<file path="src/rtl/view_scroll_controller.sv">
// Camera sequencer: scrolls the view up when the doodle climbs past mid-screen,
// requests a new platform row after each scroll, and latches game-over on a fall.
module view_scroll_controller #(
   parameter int unsigned SCREEN_HEIGHT = 480,
   parameter int unsigned BLOCK_HEIGHT  = 16,
   parameter int unsigned SCROLL_DIST   = SCREEN_HEIGHT >> 2,
   parameter int unsigned SCROLL_STEP   = 8
) (
   input  logic        i_clk,
   input  logic        i_reset,
   input  logic        i_frame_tick,
   input  logic [31:0] i_doodle_y,
   input  logic        i_restart,
   input  logic        i_spawn_ack,
   output logic [31:0] o_camera_y,
   output logic        o_scrolling,
   output logic        o_new_view,
   output logic        o_spawn_req,
   output logic [31:0] o_spawn_y,
   output logic        o_game_over,
   output logic [15:0] o_view_count
);

   typedef enum logic [1:0] {StIdle, StScroll, StSpawn, StOver} state_e;

   localparam logic [31:0] HalfScreen = 32'(SCREEN_HEIGHT >> 1);
   localparam logic [32:0] ViewSpan   = 33'(SCROLL_DIST) + 33'(SCREEN_HEIGHT);
   localparam logic [32:0] MaxY       = 33'h0_FFFF_FFFF;
   localparam logic [31:0] SpawnOfs   = 32'(SCREEN_HEIGHT - BLOCK_HEIGHT);
   localparam logic [31:0] Dist       = 32'(SCROLL_DIST);
   localparam logic [31:0] Step       = 32'(SCROLL_STEP);

   state_e      r_state, w_state_d;
   logic [31:0] r_camera_y, w_camera_y_d;
   logic [31:0] r_remaining, w_remaining_d;
   logic [31:0] r_spawn_y, w_spawn_y_d;
   logic [15:0] r_view_count, w_view_count_d;
   logic        r_new_view, w_new_view_d;
   logic        r_scrolling, w_scrolling_d;
   logic        r_spawn_req, w_spawn_req_d;
   logic        r_game_over, w_game_over_d;

   logic [31:0] w_step;
   logic        w_fall, w_rise, w_room;

   always_comb begin
      w_fall = i_doodle_y < r_camera_y;
      // Subtraction only matters when no fall, so it never underflows in use.
      w_rise = !w_fall && ((i_doodle_y - r_camera_y) > HalfScreen);
      w_room = ({1'b0, r_camera_y} + ViewSpan) <= MaxY;
      w_step = (r_remaining < Step) ? r_remaining : Step;
   end

   always_comb begin
      w_state_d      = r_state;
      w_camera_y_d   = r_camera_y;
      w_remaining_d  = r_remaining;
      w_spawn_y_d    = r_spawn_y;
      w_view_count_d = r_view_count;
      w_new_view_d   = 1'b0;
      if (i_restart) begin
         w_state_d      = StIdle;
         w_camera_y_d   = '0;
         w_remaining_d  = '0;
         w_spawn_y_d    = '0;
         w_view_count_d = '0;
      end else begin
         unique case (r_state)
            StIdle: begin
               if (i_frame_tick) begin
                  if (w_fall) begin
                     w_state_d = StOver;
                  end else if (w_rise && w_room) begin
                     w_state_d     = StScroll;
                     w_remaining_d = Dist;
                     w_new_view_d  = 1'b1;
                  end
               end
            end
            StScroll: begin
               if (i_frame_tick) begin
                  if (w_fall) begin
                     w_state_d = StOver;
                  end else begin
                     w_camera_y_d  = r_camera_y + w_step;
                     w_remaining_d = r_remaining - w_step;
                     if (r_remaining == w_step) begin
                        w_state_d   = StSpawn;
                        w_spawn_y_d = r_camera_y + w_step + SpawnOfs;
                     end
                  end
               end
            end
            StSpawn: begin
               if (i_spawn_ack) begin
                  w_state_d      = StIdle;
                  w_view_count_d = r_view_count + 16'd1;
               end
            end
            StOver: begin
            end
            default: w_state_d = StIdle;
         endcase
      end
      w_scrolling_d = (w_state_d == StScroll);
      w_spawn_req_d = (w_state_d == StSpawn);
      w_game_over_d = (w_state_d == StOver);
   end

   always_ff @(posedge i_clk or negedge i_reset) begin
      if (!i_reset) begin
         r_state      <= StIdle;
         r_camera_y   <= '0;
         r_remaining  <= '0;
         r_spawn_y    <= '0;
         r_view_count <= '0;
         r_new_view   <= 1'b0;
         r_scrolling  <= 1'b0;
         r_spawn_req  <= 1'b0;
         r_game_over  <= 1'b0;
      end else begin
         r_state      <= w_state_d;
         r_camera_y   <= w_camera_y_d;
         r_remaining  <= w_remaining_d;
         r_spawn_y    <= w_spawn_y_d;
         r_view_count <= w_view_count_d;
         r_new_view   <= w_new_view_d;
         r_scrolling  <= w_scrolling_d;
         r_spawn_req  <= w_spawn_req_d;
         r_game_over  <= w_game_over_d;
      end
   end

   assign o_camera_y   = r_camera_y;
   assign o_scrolling  = r_scrolling;
   assign o_new_view   = r_new_view;
   assign o_spawn_req  = r_spawn_req;
   assign o_spawn_y    = r_spawn_y;
   assign o_game_over  = r_game_over;
   assign o_view_count = r_view_count;

endmodule

</file>
<file path="config.mk">
export PLATFORM = ihp-sg13g2
export DESIGN_NAME = view_scroll_controller
export DESIGN_NICKNAME = d
export VERILOG_FILES = /design/src/rtl/view_scroll_controller.sv
export SDC_FILE = /design/constraint.sdc
export NUM_CORES = 1
export LEC_CHECK = 0
export ABC_AREA = 1
export BUFFER_PORTS_ARGS = -buffer_cell sg13g2_buf_2
export CORE_ASPECT_RATIO = 1.75
export CORE_MARGIN = 24
export CORE_UTILIZATION = 35
export DETAILED_ROUTE_END_ITERATION = 10
export SLEW_MARGIN = 10
export SYNTH_ARGS = -nofsm -noshare
export SYNTH_HDL_FRONTEND = slang
export SYNTH_SLANG_ARGS = --single-unit
export TNS_END_PERCENT = 30
</file>
<file path="constraint.sdc">
create_clock -name i_clk -period 4.6 [get_ports i_clk]
set_input_delay 0.92 -clock i_clk [delete_from_list [all_inputs] [get_ports i_clk]]
set_output_delay 0.92 -clock i_clk [all_outputs]
set_load 0.01 [all_outputs]
</file>
---- After elaboration in Yosys (flattened, before gate mapping) ----
Cells that the tools add are included.
storage, ports and cells
  memories kept ........................... 0
  output and inout bits ................... 84
  latch bits .............................. 0
  ROM bits ................................ 0
  register bits after elaboration ......... 118
  input port bits ......................... 37
  bits in writable memories ............... 0
operators by class
  eq/ne operators ......................... 12
  shift operators ......................... 0
  multiply operators ...................... 0
  add/subtract/negate cells ............... 6
  reduce and logical (&&, ||, !) cells .... 14
  bitwise gates (word level) .............. 0
  magnitude comparators ................... 4
  divide/modulo/power cells ............... 0
  multiplexer cells ....................... 34
operators by type and width
  operator                                                         number
  2-to-1 mux 32 bit                                                16
  case mux 32 bit (2 select lines)                                 1
  subtractor 32 bit                                                2
  2-to-1 mux 16 bit                                                3
  adder 32 x 10 -> 33 bit (second input constant)                  1
  <= comparator 33 x 32 -> 1 bit (second input constant)           1
  adder 32 bit                                                     1
  adder 32 x 9 -> 32 bit (second input constant)                   1
  equality test 32 bit                                             1
  greater-than comparator 32 x 8 -> 1 bit (second input constant)  1
  < comparator 32 bit                                              1
  < comparator 32 x 4 -> 1 bit (second input constant)             1
  adder 16 x 1 -> 16 bit (second input constant)                   1
  2-to-1 mux 2 bit                                                 8
  inequality test 3 bit (second input constant)                    5
  nonzero test 2 bit                                               5
  equality test 2 bit (second input constant)                      3
  case mux 2 bit (3 select lines)                                  1
  AND reduction 6 bit                                              1
  2-to-1 mux 1 bit                                                 5
  equality test 2 x 1 -> 1 bit (second input constant)             2
  AND reduction 4 bit                                              1
  AND reduction 3 bit                                              1
  nonzero test 3 bit                                               1
  other kinds (5)                                                  6

---- Longest topological paths before layout ----
Gate-level depths: netlist of the first run.
  depth in word-level cells ............... 10
  gate-level depth with buffers ........... 43
  depth with buffers taken out ............ 40

---- Least setup slack after synthesis of the first run ----
Ideal clock, no wire load.
  path type ............................... input to register
  from .................................... in i_doodle_y[3]
  to ...................................... reg r_remaining[25]
  cell stages on the path ................. 42
  data arrival time ....................... 3.591 ns
  library setup time ...................... 0.119 ns
  path slack .............................. 0.891 ns
  path through ............................ nand2b_1 nand2_1 nor2_1 nand2_1 nand2_1 nand2_1 nand2_1 nand3_1 nand2_1 nand2_1 o21ai_1 nand3_1 nand2b_1 nand2_1 nand2_1 nand2_1 nand2_1 nand2_1 (+6 left out) nand2_1 nand2_1 nand2_1 nand2_1 nand2_1 nand2_1 nand2_1 nand2_1 a22oi_1 nand2_1 buf_1 nand2_1 buf_2 inv_1 nand2_1 buf_1 nand2_1 nand2_1
on the way
  longest elaborated chain between the ends .. 6
RTL lines
  element                                                                            RTL line  text
  from (decl)                                                                        12        input logic [31:0] i_doodle_y,
  subtractor 32 bit / < comparator 32 bit (equally long branches)                    49, 47
  greater-than comparator 32 x 8 -> 1 bit / zero test 1 bit (equally long branches)  49        w_rise = !w_fall && ((i_doodle_y - r_camera_y) > HalfScreen);
  logical AND 1 bit                                                                  49
  logical AND 1 bit                                                                  73        end else if (w_rise && w_room) begin
  inequality test 3 bit (no source line)                                             --
  AND reduction 6 bit (no source line) *                                             --
  to (signal assigned)                                                               124       r_remaining <= w_remaining_d;
  to (decl)                                                                          35        logic [31:0] r_remaining, w_remaining_d;
Mark *: on every way between the ends. The rest lies on a longest branch, timed or not.
A chain may end at the register's enable or synchronous reset.

---- Worst setup path after layout of the first run ----
  from .................................... reg r_remaining[17]
  to ...................................... reg r_spawn_y[31], in the netlist o_spawn_y[31]
on the way
  longest elaborated chain between the ends .. 9
RTL lines
  element                       RTL line  text
  < comparator 32 x 4 -> 1 bit  51        w_step = (r_remaining < Step) ? r_remaining : Step;
  2-to-1 mux 32 bit             51
  adder 32 bit                  89        w_spawn_y_d = r_camera_y + w_step + SpawnOfs;
  adder 32 x 9 -> 32 bit        89
  2-to-1 mux 32 bit             87        if (r_remaining == w_step) begin
  2-to-1 mux 32 bit             82        if (w_fall) begin
  2-to-1 mux 32 bit             81        if (i_frame_tick) begin
  2-to-1 mux 32 bit             68        unique case (r_state)
  2-to-1 mux 32 bit             61        if (i_restart) begin
  to (signal assigned)          125       r_spawn_y <= w_spawn_y_d;
  to (decl)                     36        logic [31:0] r_spawn_y, w_spawn_y_d;
Parallel ways exist; a longest one is shown, timed or not. The select of a mux whose other input is x is not followed.

==> flow_summary_export.csv, run 1 <==
group,metric,value,unit
clock_network,cts_tree,"done",
final_layout,diodes,0,
worst_setup_path,cp_max_fo,5,
sta,maxSlewHeadroom,0.831,
final_layout,nets,1374,
clock_network,clk_latency,0.37,ns
die,dieArea,62900,sq um
routing,wirelength,32400,microns
run_status,status,"complete, but fails checks",
die,initial_core_util,0.357,
clock_network,cts_hold_buf,0,
yosys,synth_cells,1135,
placed_design,dpl-instance-area,15500,sq um
grt,antenna_found_initial,0,
die,io_pins,121,
yosys,synth-seq-area-share,0.408,
sta,hold_viol,0,
clock_network,cts_buffers,49,
routing,first_pass_iters,5,
final_layout,final_cell_area,17100,sq um
grt,grtUsageTotal,0.0687,
flow_run,drv_cap,0,
yosys,synth-seq-cells,118,
yosys,synth.distinct_cells,30,
yosys,syn-cell-area,14200,sq um
worst_setup_path,crit_buf_inv,1,
routing,detail_route.vias_per_cell,5.81,
grt,grt-ovfl-total,0,
final_layout,fillers,2546,
sta,maxSlewViolCount,0,
sta,finalSetupViolCount,0,
clock_network,htree_levels,5,
worst_setup_path,path_delay_family,"simple AND/OR/NAND/NOR gates",
placed_design,gp_congestion,0.484,
grt,grt_pass1_vias,7419,
pwr,powerDensity,191,nW/um^2
clock_network,cts.clk_slew.worst_paths,0.02,ns
die,core.rowCount,69,
yosys,yosysTopAreaCellShare,0.408,
clock_network,cts_root_buf,"buf_8",
grt,grt_max_degree,17,
final_layout,final_common_cell,"nand2_1",
worst_setup_path,start_kind,"register",
final_layout,final_util,0.430,
die,die_w,200,microns
placed_design,dp_hpwl,26500,microns
sta,worst_slew_pin_slew,0.423,ns
routing,ant_nets,0,
routing,drtIter0Drc,491,
sta,drv_fanout,1,
die,nWellTaps,0,
worst_setup_path,critPathCaptureType,"register",
clock_network,cts_sinks,118,
pwr,max-vdd-ir-drop,0.00421,V
routing,detail_route.drc_violations,0,
sta,period_share,0.900,
worst_setup_path,critical_path_class,"register to register",
die,core,39700,sq um
placed_design,port_buffers,120,
worst_setup_path,crit_slowest_cell,"nand4_1",
hold_path,hold_class,"register to register",
routing,wl_per_cell,24.1,microns
final_layout,area_growth,20.2,%
grt,grt_pass1_wl,49700,microns
yosys,syn_avg_cell_area,12.5,sq um
worst_setup_path,required,4.84,ns
yosys,synth_top_cell_by_area,"dfrbpq_1",
worst_setup_path,crit_top_cell,"nor3_2",
run_status,failed_checks,"max-fanout violations",
yosys,synth_area_leaders,"dfrbpq_1, nand2_1, nor2_1",
sta,clock.fmax,0.241,GHz
yosys,synth_warnings,1,
worst_setup_path,slowest_delay,0.28,ns
sta,final.min_clock_period,4.14,ns
worst_setup_path,crit_arrival,4.39,ns
clock_network,clockBufferDepth,3,
final_layout,drive_gt1_frac,0.151,
final_layout,final_cell_mix,"nand2_1, inv_1, nor2_1",
sta,skew,0.00860,ns
hold_path,min_from,"r_remaining[31]$_DFFE_PN0P_",
yosys,syn_nets,1172,
die,die-height,314,microns
sta,fin_tns_setup,0,ns
worst_setup_path,reg2reg_from,"r_remaining[17]$_DFFE_PN0P_",
routing,vias,7813,
worst_setup_path,cp-startpoint,"r_remaining[17]$_DFFE_PN0P_",
pwr,p_leak,1490,nW
## where the power goes
part | switching (mW) | internal [mW] | total (mW)
Combinational | 0.217 | 0.115 | 0.332
Clock | 0.418 | 1.04 | 1.45
Sequential | 0.0254 | 1.44 | 1.47
## final timing paths
kind                            cells after the start  slack, ns                          end
worst max register to register                     29       0.46    o_spawn_y[31]$_DFFE_PN0P_
max in group asynchronous                           5       2.77  r_remaining[29]$_DFFE_PN0P_
worst min-delay path                                2       0.27  r_remaining[31]$_DFFE_PN0P_
min in group asynchronous                           1       0.79        o_scrolling$_DFF_PN0_
worst min register to register                      2       0.27  r_remaining[31]$_DFFE_PN0P_
worst max-delay path                               29       0.46    o_spawn_y[31]$_DFFE_PN0P_
## stage by stage
step / setup WS [ns] / power, mW / hold slack, ns / instances
detailed placement: 0.224 / 1.81 / 0.261 / 1283
global route: -0.00728 / 3.36 / 0.288 / 1345
CTS: 0.356 / 3.26 / 0.269 / 1342
finish: 0.459 / 3.25 / 0.271 / 1345
floorplan: 0.891 / 1.69 / 0.246 / 1135
global placement: 0.290 / 1.81 / 0.256 / 1283
## area by class of cell
class / instances / area (sq um) / share of cell area
clock buffer: 49 / 1500 / 0.0882
clock inverter: 10 / 54.4 / 0.00319
inverter: 151 / 826 / 0.0484
multi-input combinational: 826 / 7250 / 0.425
sequential: 118 / 5780 / 0.339
timing repair buffer: 191 / 1640 / 0.0960
## registers in the layout, summed over array words and instances, names as in the netlist
name	flops
o_camera_y	32
o_game_over	1
o_new_view	1
o_scrolling	1
o_spawn_req	1
o_spawn_y	32
o_view_count	16
r_remaining	32
r_state	2
## routing by layer
| layer | share of wire | routed length [microns] | vias to the layer above | global-route usage |
|---|---|---|---|---|
| Metal1 | - | - | 4137 | - |
| Metal2 | 0.59 | 19300 | 3505 | 0.196 |
| Metal3 | 0.36 | 11800 | 171 | 0.0877 |
| Metal4 | 0.041 | 1330 | 0 | 0.00251 |
| Metal5 | 0 | 0 | - | 0 |
## timing repair
| item | in CTS | in global routing |
|---|---|---|
| setup endpoints to repair | 0 | 5 |
| gates resized for setup | 0 | 1 |
| endpoints found under the hold margin | 0 | 0 |
| setup buffers | 0 | 3 |
## worst register-to-register path: cells and delay by family (launching register included)
family / cells / stage delay, ns
compound gates: 1 / 0.10
xor+xnor: 1 / 0.15
buf+inv: 1 / 0.08
flops: 1 / 0.22
simple gates: 26 / 3.49
## cells in the mapped netlist (all sizes together)
cell and number:
dfrbpq 118, nand4 17, nand3b 3, a22oi 4, xnor2 33, nor2 143, nand2b 47, nand3 87
xor2 12, nor4 4, or2 2, buf 40, mux2 5, a21oi 73, nor2b 13, a21o 5
and2 4, nand2 259, nor3 38, o21ai 77, inv 151
## cell families after synthesis
kind of cell,after synthesis,synth area share
AND/OR/NAND/NOR,617,0.354
XOR/XNOR,45,0.0460
multiplexers,5,0.00640
flip-flops,118,0.408
AO/OA/AOI/OAI,159,0.104
buffers and inverters,191,0.0817
Power figures use the tool's default switching activity.
==> run 2, diff against run 1 <==
- BUFFER_PORTS_ARGS: -buffer_cell sg13g2_buf_2 -> -buffer_cell sg13g2_buf_4
- CTS_CLUSTER_DIAMETER: not set -> 200
==> flow_summary_export.csv, run 2 (synthesis gave the netlist of run 1 again) <==
group,metric,value,unit
clock_network,cts_sinks,118,
die,dieArea,62900,sq um
clock_network,clk_latency,0.37,ns
hold_path,min_from,"r_remaining[31]$_DFFE_PN0P_",
worst_setup_path,critical_path_class,"register to register",
clock_network,cts_tree,"done",
worst_setup_path,crit_buf_inv,1,
sta,worst_slew_pin_slew,0.532,ns
worst_setup_path,crit_arrival,4.38,ns
final_layout,final_util,0.447,
die,initial_core_util,0.357,
worst_setup_path,cp-startpoint,"r_remaining[30]$_DFFE_PN0P_",
grt,grt_pass1_vias,7530,
final_layout,diodes,0,
sta,hold_viol,0,
clock_network,postCtsSetupBuffers,0,
grt,grtUsageTotal,0.0680,
die,die-height,314,microns
placed_design,dpl-instance-area,16100,sq um
clock_network,cts_root_buf,"buf_8",
routing,wirelength,31700,microns
worst_setup_path,critPathCaptureType,"register",
final_layout,final_cell_area,17700,sq um
final_layout,nets,1373,
routing,ant_nets,0,
worst_setup_path,slowest_delay,0.29,ns
sta,final.min_clock_period,4.13,ns
final_layout,drive_gt1_frac,0.150,
final_layout,final_cell_mix,"nand2_1, inv_1, nor2_1",
die,core,39700,sq um
routing,detail_route.drc_violations,0,
pwr,powerDensity,184,nW/um^2
sta,drv_fanout,1,
grt,grt_pass1_wl,49900,microns
sta,maxSlewHeadroom,0.788,
run_status,failed_checks,"max-fanout violations",
placed_design,port_buffers,120,
clock_network,cts_hold_buf,0,
die,die_w,200,microns
routing,first_pass_iters,4,
final_layout,fillers,2495,
clock_network,ctsResizeCount,0,
final_layout,final_common_cell,"nand2_1",
sta,maxSlewViolCount,0,
pwr,max-vdd-ir-drop,0.00745,V
routing,vias,7781,
routing,wl_per_cell,23.6,microns
sta,period_share,0.897,
worst_setup_path,crit_top_cell,"nor3_2",
die,core.rowCount,69,
worst_setup_path,crit_slowest_cell,"nand4_1",
worst_setup_path,cp_max_fo,5,
sta,finalSetupViolCount,0,
clock_network,cts.clk_slew.worst_paths,0.03,ns
grt,antenna_found_initial,0,
clock_network,htree_levels,5,
die,io_pins,121,
sta,clock.fmax,0.242,GHz
worst_setup_path,reg2reg_from,"r_remaining[30]$_DFFE_PN0P_",
run_status,status,"complete, but fails checks",
worst_setup_path,path_delay_family,"simple AND/OR/NAND/NOR gates",
worst_setup_path,start_kind,"register",
final_layout,fin_cells,1344,
placed_design,dpl.cell_count,1282,
pwr,p_leak,1470,nW
sta,skew,0.0121,ns
flow_run,drv_cap,0,
final_layout,area_growth,25.0,%
hold_path,hold_class,"register to register",
worst_setup_path,required,4.85,ns
die,nWellTaps,0,
grt,grt_max_degree,17,
routing,drtIter0Drc,463,
grt,grt-ovfl-total,0,
placed_design,gp_congestion,0.486,
routing,detail_route.vias_per_cell,5.79,
clock_network,clockBufferDepth,3,
placed_design,dp_hpwl,25800,microns
clock_network,cts_buffers,49,
## run 2: changes by cell type in the layout (fill, tap and decap cells not counted), sizes merged
cell and change:
buf -1
## run 2: layout make-up
cell class	instances	area (sq um)	share of cell area
clock buffer	49	1500	0.0849
clock inverter	10	54.4	0.00307
inverter	151	826	0.0466
multi-input combinational	826	7240	0.409
sequential	118	5780	0.326
timing repair buffer	190	2320	0.131
## run 2: final timing paths
check	slack (ns)	cells past startpoint	end
worst max-delay path	0.47	28	o_spawn_y[31]$_DFFE_PN0P_
worst min register to register	0.27	2	r_remaining[31]$_DFFE_PN0P_
min in group asynchronous	0.79	1	r_remaining[31]$_DFFE_PN0P_
worst max register to register	0.47	28	o_spawn_y[31]$_DFFE_PN0P_
max in group asynchronous	3.04	4	o_spawn_y[7]$_DFFE_PN0P_
worst min-delay path	0.27	2	r_remaining[31]$_DFFE_PN0P_
## run 2: routing by layer
layer   global-route usage  wire length, microns  up-vias
Metal5                   0                     0        -
Metal4                   0                   896        0
Metal3              0.0928                 12000      165
Metal2               0.189                 18800     3474
Metal1                   -                     -     4142
## run 2: stage by stage
step                      power, mW  setup WS (ns)  hold slack, ns  setup TNS (ns)
after floorplan                1.69          0.891           0.246               0
after global placement         1.82          0.229           0.261               0
after detailed placement       1.82          0.189           0.266               0
after CTS                      3.27          0.385           0.274               0
after global routing           3.37        -0.0110           0.283         -0.0110
final                          3.25          0.473           0.267               0
## run 2: worst min-delay path, cell delays in order (launching register included)
cell and delay, ns:
dfrbpq_1 0.17, inv_1 0.03, a21oi_1 0.03
## run 2: power by group
group          switching (mW)  internal, mW
registers              0.0260          1.44
logic                   0.212         0.130
clock network           0.406          1.03
total                   0.645          2.61
